--- src/rtl/hazard_sequencer.sv ---
// hazard_sequencer: pipeline hazard controller for a five-stage (F, D, E, M, W) ARM core.
//
// Purpose:
//   - Operand forwarding selects for the two E-stage source operands.
//   - Load-use and taken-branch stall/flush control.
//   - Multi-cycle data-memory wait sequencing with a timeout watchdog (IDLE/WAIT/ERR).
//   - Saturating performance counter of cycles in which fetch is stalled.
//
// Ports:
//   clk                     system clock, rising edge
//   reset                   asynchronous, active-low reset
//   RA1D, RA2D              decode-stage source register addresses
//   RA1E, RA2E              execute-stage source register addresses
//   WA3E, WA3M, WA3W        destination addresses in E, M, W
//   RegWE, RegWM, RegWW     register-write enables per stage
//   MemtoRegE               E-stage instruction is a load
//   BranchTakenE            branch resolved taken in E
//   MemReqM, MemReadyM      M-stage memory request / completion
//   ForwardAE, ForwardBE    00 = register file, 01 = W result, 10 = M ALU result
//   StallF/D/E/M            hold stage register
//   FlushD/E/W              clear stage register to a bubble
//   MemErr                  sticky memory-timeout error
//   StallCount              saturating count of cycles with StallF=1

module hazard_sequencer #(
    parameter int unsigned TIMEOUT = 64,
    parameter int unsigned CW      = 16
) (
    input  logic          clk,
    input  logic          reset,
    input  logic [3:0]    RA1D,
    input  logic [3:0]    RA2D,
    input  logic [3:0]    RA1E,
    input  logic [3:0]    RA2E,
    input  logic [3:0]    WA3E,
    input  logic [3:0]    WA3M,
    input  logic [3:0]    WA3W,
    input  logic          RegWE,
    input  logic          RegWM,
    input  logic          RegWW,
    input  logic          MemtoRegE,
    input  logic          BranchTakenE,
    input  logic          MemReqM,
    input  logic          MemReadyM,
    output logic [1:0]    ForwardAE,
    output logic [1:0]    ForwardBE,
    output logic          StallF,
    output logic          StallD,
    output logic          StallE,
    output logic          StallM,
    output logic          FlushD,
    output logic          FlushE,
    output logic          FlushW,
    output logic          MemErr,
    output logic [CW-1:0] StallCount
);

    // Wait counter only needs to reach TIMEOUT-1.
    localparam int unsigned    WW       = $clog2(TIMEOUT);
    localparam logic [WW-1:0]  WaitLast = WW'(TIMEOUT - 1);

    typedef enum logic [1:0] {
        StIdle,
        StWait,
        StErr
    } state_e;

    state_e        state_q;
    logic [WW-1:0] wait_cnt_q;
    logic          mem_err_q;
    logic [CW-1:0] stall_cnt_q;

    logic          mem_stall;
    logic          ld_stall;

    // R15 is the PC and is never forwarded; M result beats W result.
    function automatic logic [1:0] fwd_sel(input logic [3:0] ra,
                                           input logic       we_m,
                                           input logic [3:0] wa_m,
                                           input logic       we_w,
                                           input logic [3:0] wa_w);
        logic [1:0] sel;
        sel = 2'b00;
        if (ra != 4'hF) begin
            if (we_m && (wa_m == ra)) begin
                sel = 2'b10;
            end else if (we_w && (wa_w == ra)) begin
                sel = 2'b01;
            end
        end
        return sel;
    endfunction

    // Memory stall is a function of the current state and this cycle's handshake, so it
    // drops in the very cycle MemReadyM arrives.
    always_comb begin
        mem_stall = 1'b0;
        case (state_q)
            StIdle:  mem_stall = MemReqM && !MemReadyM;
            StWait:  mem_stall = !MemReadyM;
            StErr:   mem_stall = 1'b1;
            default: mem_stall = 1'b1;
        endcase
    end

    assign ld_stall = MemtoRegE && RegWE && ((WA3E == RA1D) || (WA3E == RA2D));

    // Priority: memory stall > taken branch > load-use. All outputs are forced low while
    // reset is asserted, independent of the clock.
    always_comb begin
        ForwardAE = 2'b00;
        ForwardBE = 2'b00;
        StallF    = 1'b0;
        StallD    = 1'b0;
        StallE    = 1'b0;
        StallM    = 1'b0;
        FlushD    = 1'b0;
        FlushE    = 1'b0;
        FlushW    = 1'b0;
        if (reset) begin
            ForwardAE = fwd_sel(RA1E, RegWM, WA3M, RegWW, WA3W);
            ForwardBE = fwd_sel(RA2E, RegWM, WA3M, RegWW, WA3W);
            if (mem_stall) begin
                StallF = 1'b1;
                StallD = 1'b1;
                StallE = 1'b1;
                StallM = 1'b1;
                FlushW = 1'b1;
            end else if (BranchTakenE) begin
                FlushD = 1'b1;
                FlushE = 1'b1;
            end else if (ld_stall) begin
                StallF = 1'b1;
                StallD = 1'b1;
                FlushE = 1'b1;
            end
        end
    end

    // Memory-wait watchdog FSM.
    always_ff @(posedge clk or negedge reset) begin
        if (!reset) begin
            state_q    <= StIdle;
            wait_cnt_q <= '0;
            mem_err_q  <= 1'b0;
        end else begin
            case (state_q)
                StIdle: begin
                    if (MemReqM && !MemReadyM) begin
                        state_q    <= StWait;
                        wait_cnt_q <= WW'(1);
                    end
                end
                StWait: begin
                    if (MemReadyM) begin
                        state_q    <= StIdle;
                        wait_cnt_q <= '0;
                    end else if (wait_cnt_q == WaitLast) begin
                        state_q   <= StErr;
                        mem_err_q <= 1'b1;
                    end else begin
                        wait_cnt_q <= wait_cnt_q + WW'(1);
                    end
                end
                StErr:   state_q <= StErr;
                default: state_q <= StErr;
            endcase
        end
    end

    // Saturating stall-cycle counter.
    always_ff @(posedge clk or negedge reset) begin
        if (!reset) begin
            stall_cnt_q <= '0;
        end else if (StallF && (stall_cnt_q != {CW{1'b1}})) begin
            stall_cnt_q <= stall_cnt_q + CW'(1);
        end
    end

    assign MemErr     = mem_err_q;
    assign StallCount = stall_cnt_q;

endmodule

--- config.mk ---
export PLATFORM = asap7
export DESIGN_NAME = hazard_sequencer
export DESIGN_NICKNAME = d
export VERILOG_FILES = /design/src/rtl/hazard_sequencer.sv
export SDC_FILE = /design/constraint.sdc
export NUM_CORES = 1
export LEC_CHECK = 0
export ABC_AREA = 1
export BUFFER_PORTS_ARGS = -buffer_cell BUFx4_ASAP7_75t_R
export CELL_PAD_IN_SITES_DETAIL_PLACEMENT = 1
export CELL_PAD_IN_SITES_GLOBAL_PLACEMENT = 2
export CORE_MARGIN = 0.5
export CORE_UTILIZATION = 36
export CORNER = BC
export DETAILED_ROUTE_END_ITERATION = 10
export HOLD_SLACK_MARGIN = 12.0
export PLACE_DENSITY_LB_ADDON = 0.15
export SYNTH_ARGS = -nofsm -noshare
export SYNTH_HDL_FRONTEND = slang
export SYNTH_SLANG_ARGS = --single-unit
--- constraint.sdc ---
# times in ps, capacitances in fF
create_clock -name clk -period 245 [get_ports clk]
set_clock_uncertainty 10 [all_clocks]
set_input_delay 12.25 -clock clk [delete_from_list [all_inputs] [get_ports clk]]
set_output_delay 12.25 -clock clk [all_outputs]
set_load 5 [all_outputs]
==> summary.md, run 1 <==
| Metric | Value |
|---|---|
| Port Buffers | 64 |
| Synth top cells by count | INVx1, NOR2x1, DFFASRHQNx1, OAI21x1, XOR2x2 |
| Net Sw Frac | between 40% and 50% |
| Maximum vdd drop | around 5.5 mV |
| Pin count of the biggest net entering global routing | 19 |
| Core Region | between 100 and 150 sq um |
| CP startpoint kind | flip-flop |
| H-tree depth | 1 |
| Post-route non-filler standard cell count | 439 |
| Total number of vias | about 2400 |
| CTS buffer count | 3 |
| Max frequency | ~4400 MHz |
| Layout Nets | between 400 and 500 |
| GP Congestion | between 0.4 and 0.5 |
| Chip Width | about 11 microns |
| Gate power share | between 50% and 60% |
| Synth unique cells | 32 |
| Final Critical Period | about 230 ps |
| Post-Syn Area | about 37 sq um |
| Routed M4 length | roughly 24 microns |
| Root Buffer | BUFx2 |
| Max Used Layer | M5 |
| Starting Density | 36.7% |
| CP max FO | 6 |
| Fin. Hold Viols | 0 |
| Max-slew headroom | roughly four fifths |
| Worst EP required | approximately 260 ps |
| Final WL | roughly 700 microns |
| Slew @ Worst Pin | 70.0 ps |
| Syn avg cell area | ~0.14 sq um |
| CTS max path bufs | 2 |
| Initial DRC Count | 23 |
| Total grt overflow | 0 |
| Layout Utilization | around 48% |
| Vias in the first global route | 2629 |
| DRC | 0 |
| Seq/Total Area, Yosys | roughly 26% |
| Synth top area share | 25.7% |
| Hold slack final | roughly 15 ps |
| Most used flip-flop cell after synthesis | DFFASRHQNx1 |
| Hold WC Path Type | in2reg |
| Seq pwr share | 27.4% |
| Ys async rst share | 100% |
| Psw | 0.306 mW |
| Clock Power Share | a little over an eighth |
| M2 Wirelength | roughly 250 microns |
| Yosys warning total | 1 |
| Die area | roughly 120 sq um |
| Clk pin slew, worst setup/hold paths | approximately 31 ps |
| Most common cell in the netlist | INVx1 |
| Area grow syn2layout | 30.3% |
| Pre-CTS setup slack | 20.3 ps |
| Cell internal pwr | 0.386 mW |
| Pwr/cell area | 14400 mW/mm^2 |
| WS Path Type | reg2reg |
| Area leader, netlist | DFFASRHQNx1 |
| Unrepaired setup endpoints after global routing | false |
| Number of core rows | 37 |
| Worst EP arrival | ~240 ps |
| Routed length on M3 | about 380 microns |
| First-pass GRT wire length | 1150 microns |
| CTS sink count | 25 |
| CTS tree | built |
| Final worst path period share | 93.0% |
| Share of layout cells above drive strength 1 | 47.7% |
| Final antenna diode count | 0 |
| Post-route worst setup slack | between 15 and 20 ps |
| WL/cell | approximately 1.6 microns |
| Clock Latency Late Sink | 39 ps |
| Final HPWL DP | 554 microns |
| Max-slew violation count | 0 |
| Top post-synthesis cells by area | DFFASRHQNx1, XOR2x2, XNOR2x2 |
| CP Capture Type | flip-flop |
| Status | finished, final reports clean |
| Chip Height | roughly 11 microns |
| Drt first pass iters | 2 |
| Boundary Pins | between 60 and 70 |
| Post-Place Cells | between 400 and 500 |
| Syn Inst Count | 259 |
| Final setup fails | 0 |
| Gr usage total | between 7 and 8% |
| DR vias/cell | 5.58 |
| Maxcap violations | 0 |
| Leak Pwr | between 20 and 30 nW |
| Final antenna-violating net count | 0 |
| Synth Register Bits | 25 |
worst max-delay path, cell delays in order, from the launching register on:
cell,delay (ps)
DFFASRHQNx1,57
NOR2x1,15
NAND2x1,20
NOR2x2,18
NAND2x2,18
NOR3x2,15
NAND2x2,11
BUFx3,29
NAND3x2,12
NAND2x2,8
cell families (layout without fill, tap and decap cells):
group / count (synthesis) / in the layout / share of synthesized area (%)
xor gates and xnor gates: 43 / 43 / 18.7
other: 1 / 25 / 0.119
AOI/OAI and AO/OA: 43 / 43 / 13.0
and+or+nand+nor: 104 / 104 / 34.4
DFF: 25 / 25 / 25.7
buffers and inverters: 43 / 125 / 8.11
layout make-up:
cell class | instances | area, sq um
Tap cell | 74 | 2.16
Multi-Input combinational cell | 190 | 24.4
Inverter | 34 | 1.63
Timing Repair Buffer | 87 | 8.88
Clock buffer | 4 | 0.452
Tie cell | 25 | 1.09
Sequential cell | 25 | 9.48
Fill cell | 676 | 52.3
worst paths after layout:
kind	endpoint	slack [ps]	depth (start not counted)	from
setup / recovery	StallCount[5]	17	9	StallCount[3]
hold / removal	wait_cnt_q[0]	15	5	MemReqM
setup reg to reg	StallCount[5]	17	9	StallCount[3]
hold reg to reg	wait_cnt_q[3]	29	1	wait_cnt_q[3]
max in group asynchronous	wait_cnt_q[4]	184	5	reset
min in group asynchronous	StallCount[7]	17	5	reset
registers in the layout (all words and copies together), names as in the netlist:
register	flops
state_q	2
wait_cnt_q	6
StallCount	16
MemErr	1
routing by layer:
layer / vias up / track usage [%]
M1: 994 / -
M2: 1310 / 14.8
M3: 94 / 16.6
M4: 51 / 1.57
M5: 0 / 1.56
M6: 0 / 0
M7: - / 0
power by group through the flow:
stage	logic, mW	clock network, mW	registers, mW
floorplan	0.302	0	0.192
global placement	0.391	0	0.193
detailed placement	0.393	0	0.193
CTS	0.397	0.0987	0.190
global route	0.424	0.100	0.193
finish	0.408	0.0952	0.190
cell usage in the layout, fill, tap and decap left out, types with 2 or more instances in the layout:
cell | netlist | layout
INVx2 | 2 | 3
OAI21x1 | 24 | 24
NAND3x2 | 10 | 10
BUFx3 | 1 | 15
NAND2x1 | 21 | 21
BUFx2 | 4 | 10
INVx1 | 31 | 30
AND2x2 | 6 | 6
NAND2x2 | 13 | 13
BUFx4 | 0 | 62
NOR2x2 | 3 | 3
DFFASRHQNx1 | 25 | 25
XOR2x2 | 23 | 23
AO21x1 | 8 | 8
AND5x1 | 2 | 2
OR5x1 | 2 | 2
AND3x1 | 10 | 10
NAND3x1 | 2 | 2
AOI21x1 | 9 | 9
TIEHIx1 | 1 | 25
BUFx12f | 2 | 2
NOR2x1 | 30 | 30
XNOR2x2 | 20 | 20
what timing repair did:
| item | CTS | global route |
|---|---|---|
| hold buffers | 7 | 0 |
| resized for setup | 2 | 7 |
| setup buffers | 0 | 8 |
| endpoints found under the hold margin | 33 | 0 |
| setup endpoints to repair | 2 | 2 |
per-stage QoR:
stage | setup TNS [ps] | area (sq um) | power, mW
3_3_place_gp | 0 | 46.0 | 0.584
3_5_place_dp | 0 | 46.0 | 0.586
4_1_cts | -3.05 | 47.0 | 0.685
6_report | 0 | 48.1 | 0.693
2_1_floorplan | 0 | 37.9 | 0.495
5_1_grt | 0 | 48.1 | 0.717
Note: power is estimated with default switching activity, not from simulation.
==> run 2, diff against run 1 <==
--- a/config.mk
+++ b/config.mk
@@ -15,6 +15,7 @@
 export DETAILED_ROUTE_END_ITERATION = 10
 export HOLD_SLACK_MARGIN = 12.0
 export PLACE_DENSITY_LB_ADDON = 0.15
+export REMOVE_ABC_BUFFERS = 1
 export SYNTH_ARGS = -nofsm -noshare
 export SYNTH_HDL_FRONTEND = slang
 export SYNTH_SLANG_ARGS = --single-unit
==> constraint.sdc (replaced) <==
# times in ps, capacitances in fF
create_clock -name clk -period 210 [get_ports clk]
set_clock_uncertainty 10 [all_clocks]
set_input_delay 10.5 -clock clk [delete_from_list [all_inputs] [get_ports clk]]
set_output_delay 10.5 -clock clk [all_outputs]
set_load 5 [all_outputs]
==> summary.md, run 2 (synthesis gave the netlist of run 1 again) <==
| Metric | Value |
|---|---|
| Hold WC Path Type | in2reg (unchanged) |
| Most common cell after layout, fill and taps aside | BUFx4 (unchanged) |
| Final antenna diode count | 0 (unchanged) |
| Reg-to-reg startpoint | StallCount[1] (was StallCount[3]) |
| Max reg flops | 16 (unchanged) |
| Layout Utilization | 48.8% (was 47.9%) |
| CTS sink count | 25 (unchanged) |
| Post-Place Cells | 432 (was 420) |
| Vias in the first global route | 2731 (was 2629) |
| WS Path Type | reg2reg (unchanged) |
| Core Region | 100 sq um (unchanged) |
| Clk pin slew, worst setup/hold paths | 38 ps (was 31 ps) |
| DRC | 0 (unchanged) |
| Final setup fails | 0 (unchanged) |
| Cell internal pwr | 0.454 mW (was 0.386 mW) |
| First-pass GRT wire length | 1190 microns (was 1150 microns) |
| DR vias/cell | 5.58 (about the same) |
| Depth of the most critical reg-to-reg path | 9 (unchanged) |
| Status | finished, final reports clean (unchanged) |
| CP startpoint kind | flip-flop (unchanged) |
| Total grt overflow | 0 (unchanged) |
| Drt first pass iters | 2 (unchanged) |
| Worst EP required | 225 ps (was 261 ps) |
| Critical Path, Cell by Cell | NOR2x2 > NAND2x2 > NOR2x2 > NAND2x2 > NOR3x2 > NAND2x2 > BUFx6f > NAND3x2 > NAND2x2 (was NOR2x1 > NAND2x1 > NOR2x2 > NAND2x2 > NOR3x2 > NAND2x2 > BUFx3 > NAND3x2 > NAND2x2) |
| CTS buffer count | 3 (unchanged) |
| Slew @ Worst Pin | 52.7 ps (was 70.0 ps) |
| Root Buffer | BUFx2 (unchanged) |
| Initial DRC Count | 44 (was 23) |
| Final antenna-violating net count | 0 (unchanged) |
| CP max FO | 7 (was 6) |
| Layout Nets | 418 (was 403) |
| Final Critical Period | 208 ps (was 228 ps) |
| Boundary Pins | 65 (unchanged) |
| Seq pwr share | 25.8% (was 27.4%) |
| Final HPWL DP | 586 microns (was 554 microns) |
| H-tree depth | 1 (unchanged) |
| GP Congestion | 0.491 (was 0.499) |
| CP Launch Point | StallCount[1] (was StallCount[3]) |
| Net Sw Frac | 45.1% (was 44.2%) |
| Worst setup path endpoint | StallCount[8] (was StallCount[5]) |
| Chip Width | 11.1 microns (unchanged) |
| Final WL | 702 microns (was 684 microns) |
| Fin. Hold Viols | 0 (unchanged) |
| Cell mode on critical path | NAND2x2 (unchanged) |
| Leak Pwr | 31.1 nW (was 29.9 nW) |
| Slowest cell on the critical path | DFFASRHQNx1 (unchanged) |
| Clock Latency Late Sink | 40 ps (was 39 ps) |
| Pin count of the biggest net entering global routing | 21 (was 19) |
| Total number of vias | 2532 (was 2449) |
| Fill cells | 704 (was 676) |
| Max-slew headroom | 83.5% (was 78.1%) |
| Share of layout cells above drive strength 1 | 49.7% (was 47.7%) |
| Unrepaired setup endpoints after global routing | true (was false) |
| Gate power share | 63.7% (was 58.9%) |
| Maximum vdd drop | 3.97 mV (was 5.47 mV) |
| Maxcap violations | 0 (unchanged) |
| Chip Height | 11.1 microns (unchanged) |
| Max frequency | 4810 MHz (was 4390 MHz) |
| Worst EP arrival | 223 ps (was 244 ps) |
| Die area | 124 sq um (unchanged) |
| Hold slack final | 14.6 ps (was 15.4 ps) |
| Number of core rows | 37 (unchanged) |
| Worst reg2reg setup slack | 2 ps (was 17 ps) |
| Critical Path Max Stage Delay | 54 ps (was 57 ps) |
| Pwr/cell area | 16900 mW/mm^2 (was 14400 mW/mm^2) |
| Worst path depth | 9 (unchanged) |
| Final Power | 0.826 mW (was 0.693 mW) |
| Port Buffers | 64 (unchanged) |
| Psw | 0.372 mW (was 0.306 mW) |
| CTS max path bufs | 2 (unchanged) |
| FF-to-FF End | StallCount[8] (was StallCount[5]) |
| CP Capture Type | flip-flop (unchanged) |
| Buf/Inv on CP | 1 (unchanged) |
| Starting Density | 36.7% (unchanged) |
| CP delay by family, top | simple AND/OR/NAND/NOR gates (unchanged) |
| Final worst path period share | 99.0% (was 93.0%) |
| WL/cell | 1.55 microns (was 1.56 microns) |
| Area grow syn2layout | 32.9% (was 30.3%) |
| Max-slew violation count | 0 (unchanged) |
| Clock Power Share | 10.5% (was 13.7%) |
| Post-route non-filler standard cell count | 454 (was 439) |
| Most frequent cells in the layout | BUFx4, INVx1, NOR2x1, BUFx3 (was BUFx4, INVx1, NOR2x1, DFFASRHQNx1, TIEHIx1) |
| CTS tree | built (unchanged) |
| Gr usage total | 7.46% (was 7.19%) |
==> run 2: cell count changes in the layout (fill, tap and decap cells not counted), sizes merged <==
cell,change
INV,+1
BUF,+14
==> run 2: worst register-to-register path, stage by stage, from the launching register on <==
cell	delay [ps]
DFFASRHQNx1	54
NOR2x2	16
NAND2x2	15
NOR2x2	13
NAND2x2	14
NOR3x2	13
NAND2x2	15
BUFx6f	21
NAND3x2	13
NAND2x2	8
==> run 2: layout make-up <==
cell class,count,area [sq um],share of cell area (%)
clock inverter,1,0.0875,0.179
tie,25,1.09,2.23
tap,74,2.16,4.40
clock buffer,3,0.219,0.446
timing repair buffer,102,9.90,20.2
multi-input combinational,190,24.4,49.9
inverter,34,1.63,3.33
sequential,25,9.48,19.3
==> run 2: worst min path at each step <==
stage,startpoint,endpoint,slack [ps],cells after the start
after detailed placement,reset,wait_cnt_q[3],10,1
after CTS,BranchTakenE,StallCount[14],14,6
after global placement,reset,wait_cnt_q[3],10,1
after floorplan,reset,MemErr,-16,0
final,BranchTakenE,StallCount[14],15,6
after global routing,MemReadyM,wait_cnt_q[4],15,6
==> run 2: timing repair <==
action,4_1_cts,5_1_grt
setup endpoints to repair,4,15
resized for setup,5,2
setup buffers,3,6
hold endpoints to repair,32,0
pin swaps,1,8
hold buffers,9,0
==> run 2: power groups by stage <==
stage / clock [mW] / sequential (mW) / combinational (mW)
2_1_floorplan: 0 / 0.224 / 0.341
6_report: 0.0867 / 0.213 / 0.526
4_1_cts: 0.0897 / 0.214 / 0.503
5_1_grt: 0.0927 / 0.216 / 0.551
3_5_place_dp: 0 / 0.217 / 0.493
3_3_place_gp: 0 / 0.216 / 0.491
==> run 2: per-stage QoR <==
step / TNS, ps / instance area (sq um) / worst slack [ps]
after floorplan: -1172 / 36.6 / -72.1
after detailed placement: 0 / 47.0 / 3.71
final: 0 / 49.0 / 2.18
after CTS: 0 / 48.4 / 1.36
after global routing: -17.4 / 49.0 / -3.75
after global placement: 0 / 47.0 / 7.23
==> run 2: per-layer routing <==
layer | track usage, % | wire (microns) | up-vias
M2 | 15.5 | 260 | 1359
M3 | 16.5 | 379 | 101
M6 | 0 | 0 | 0
M4 | 2.09 | 34 | 47
M7 | 0 | 0 | -
M1 | - | - | 1025
M5 | 1.90 | 27 | 0
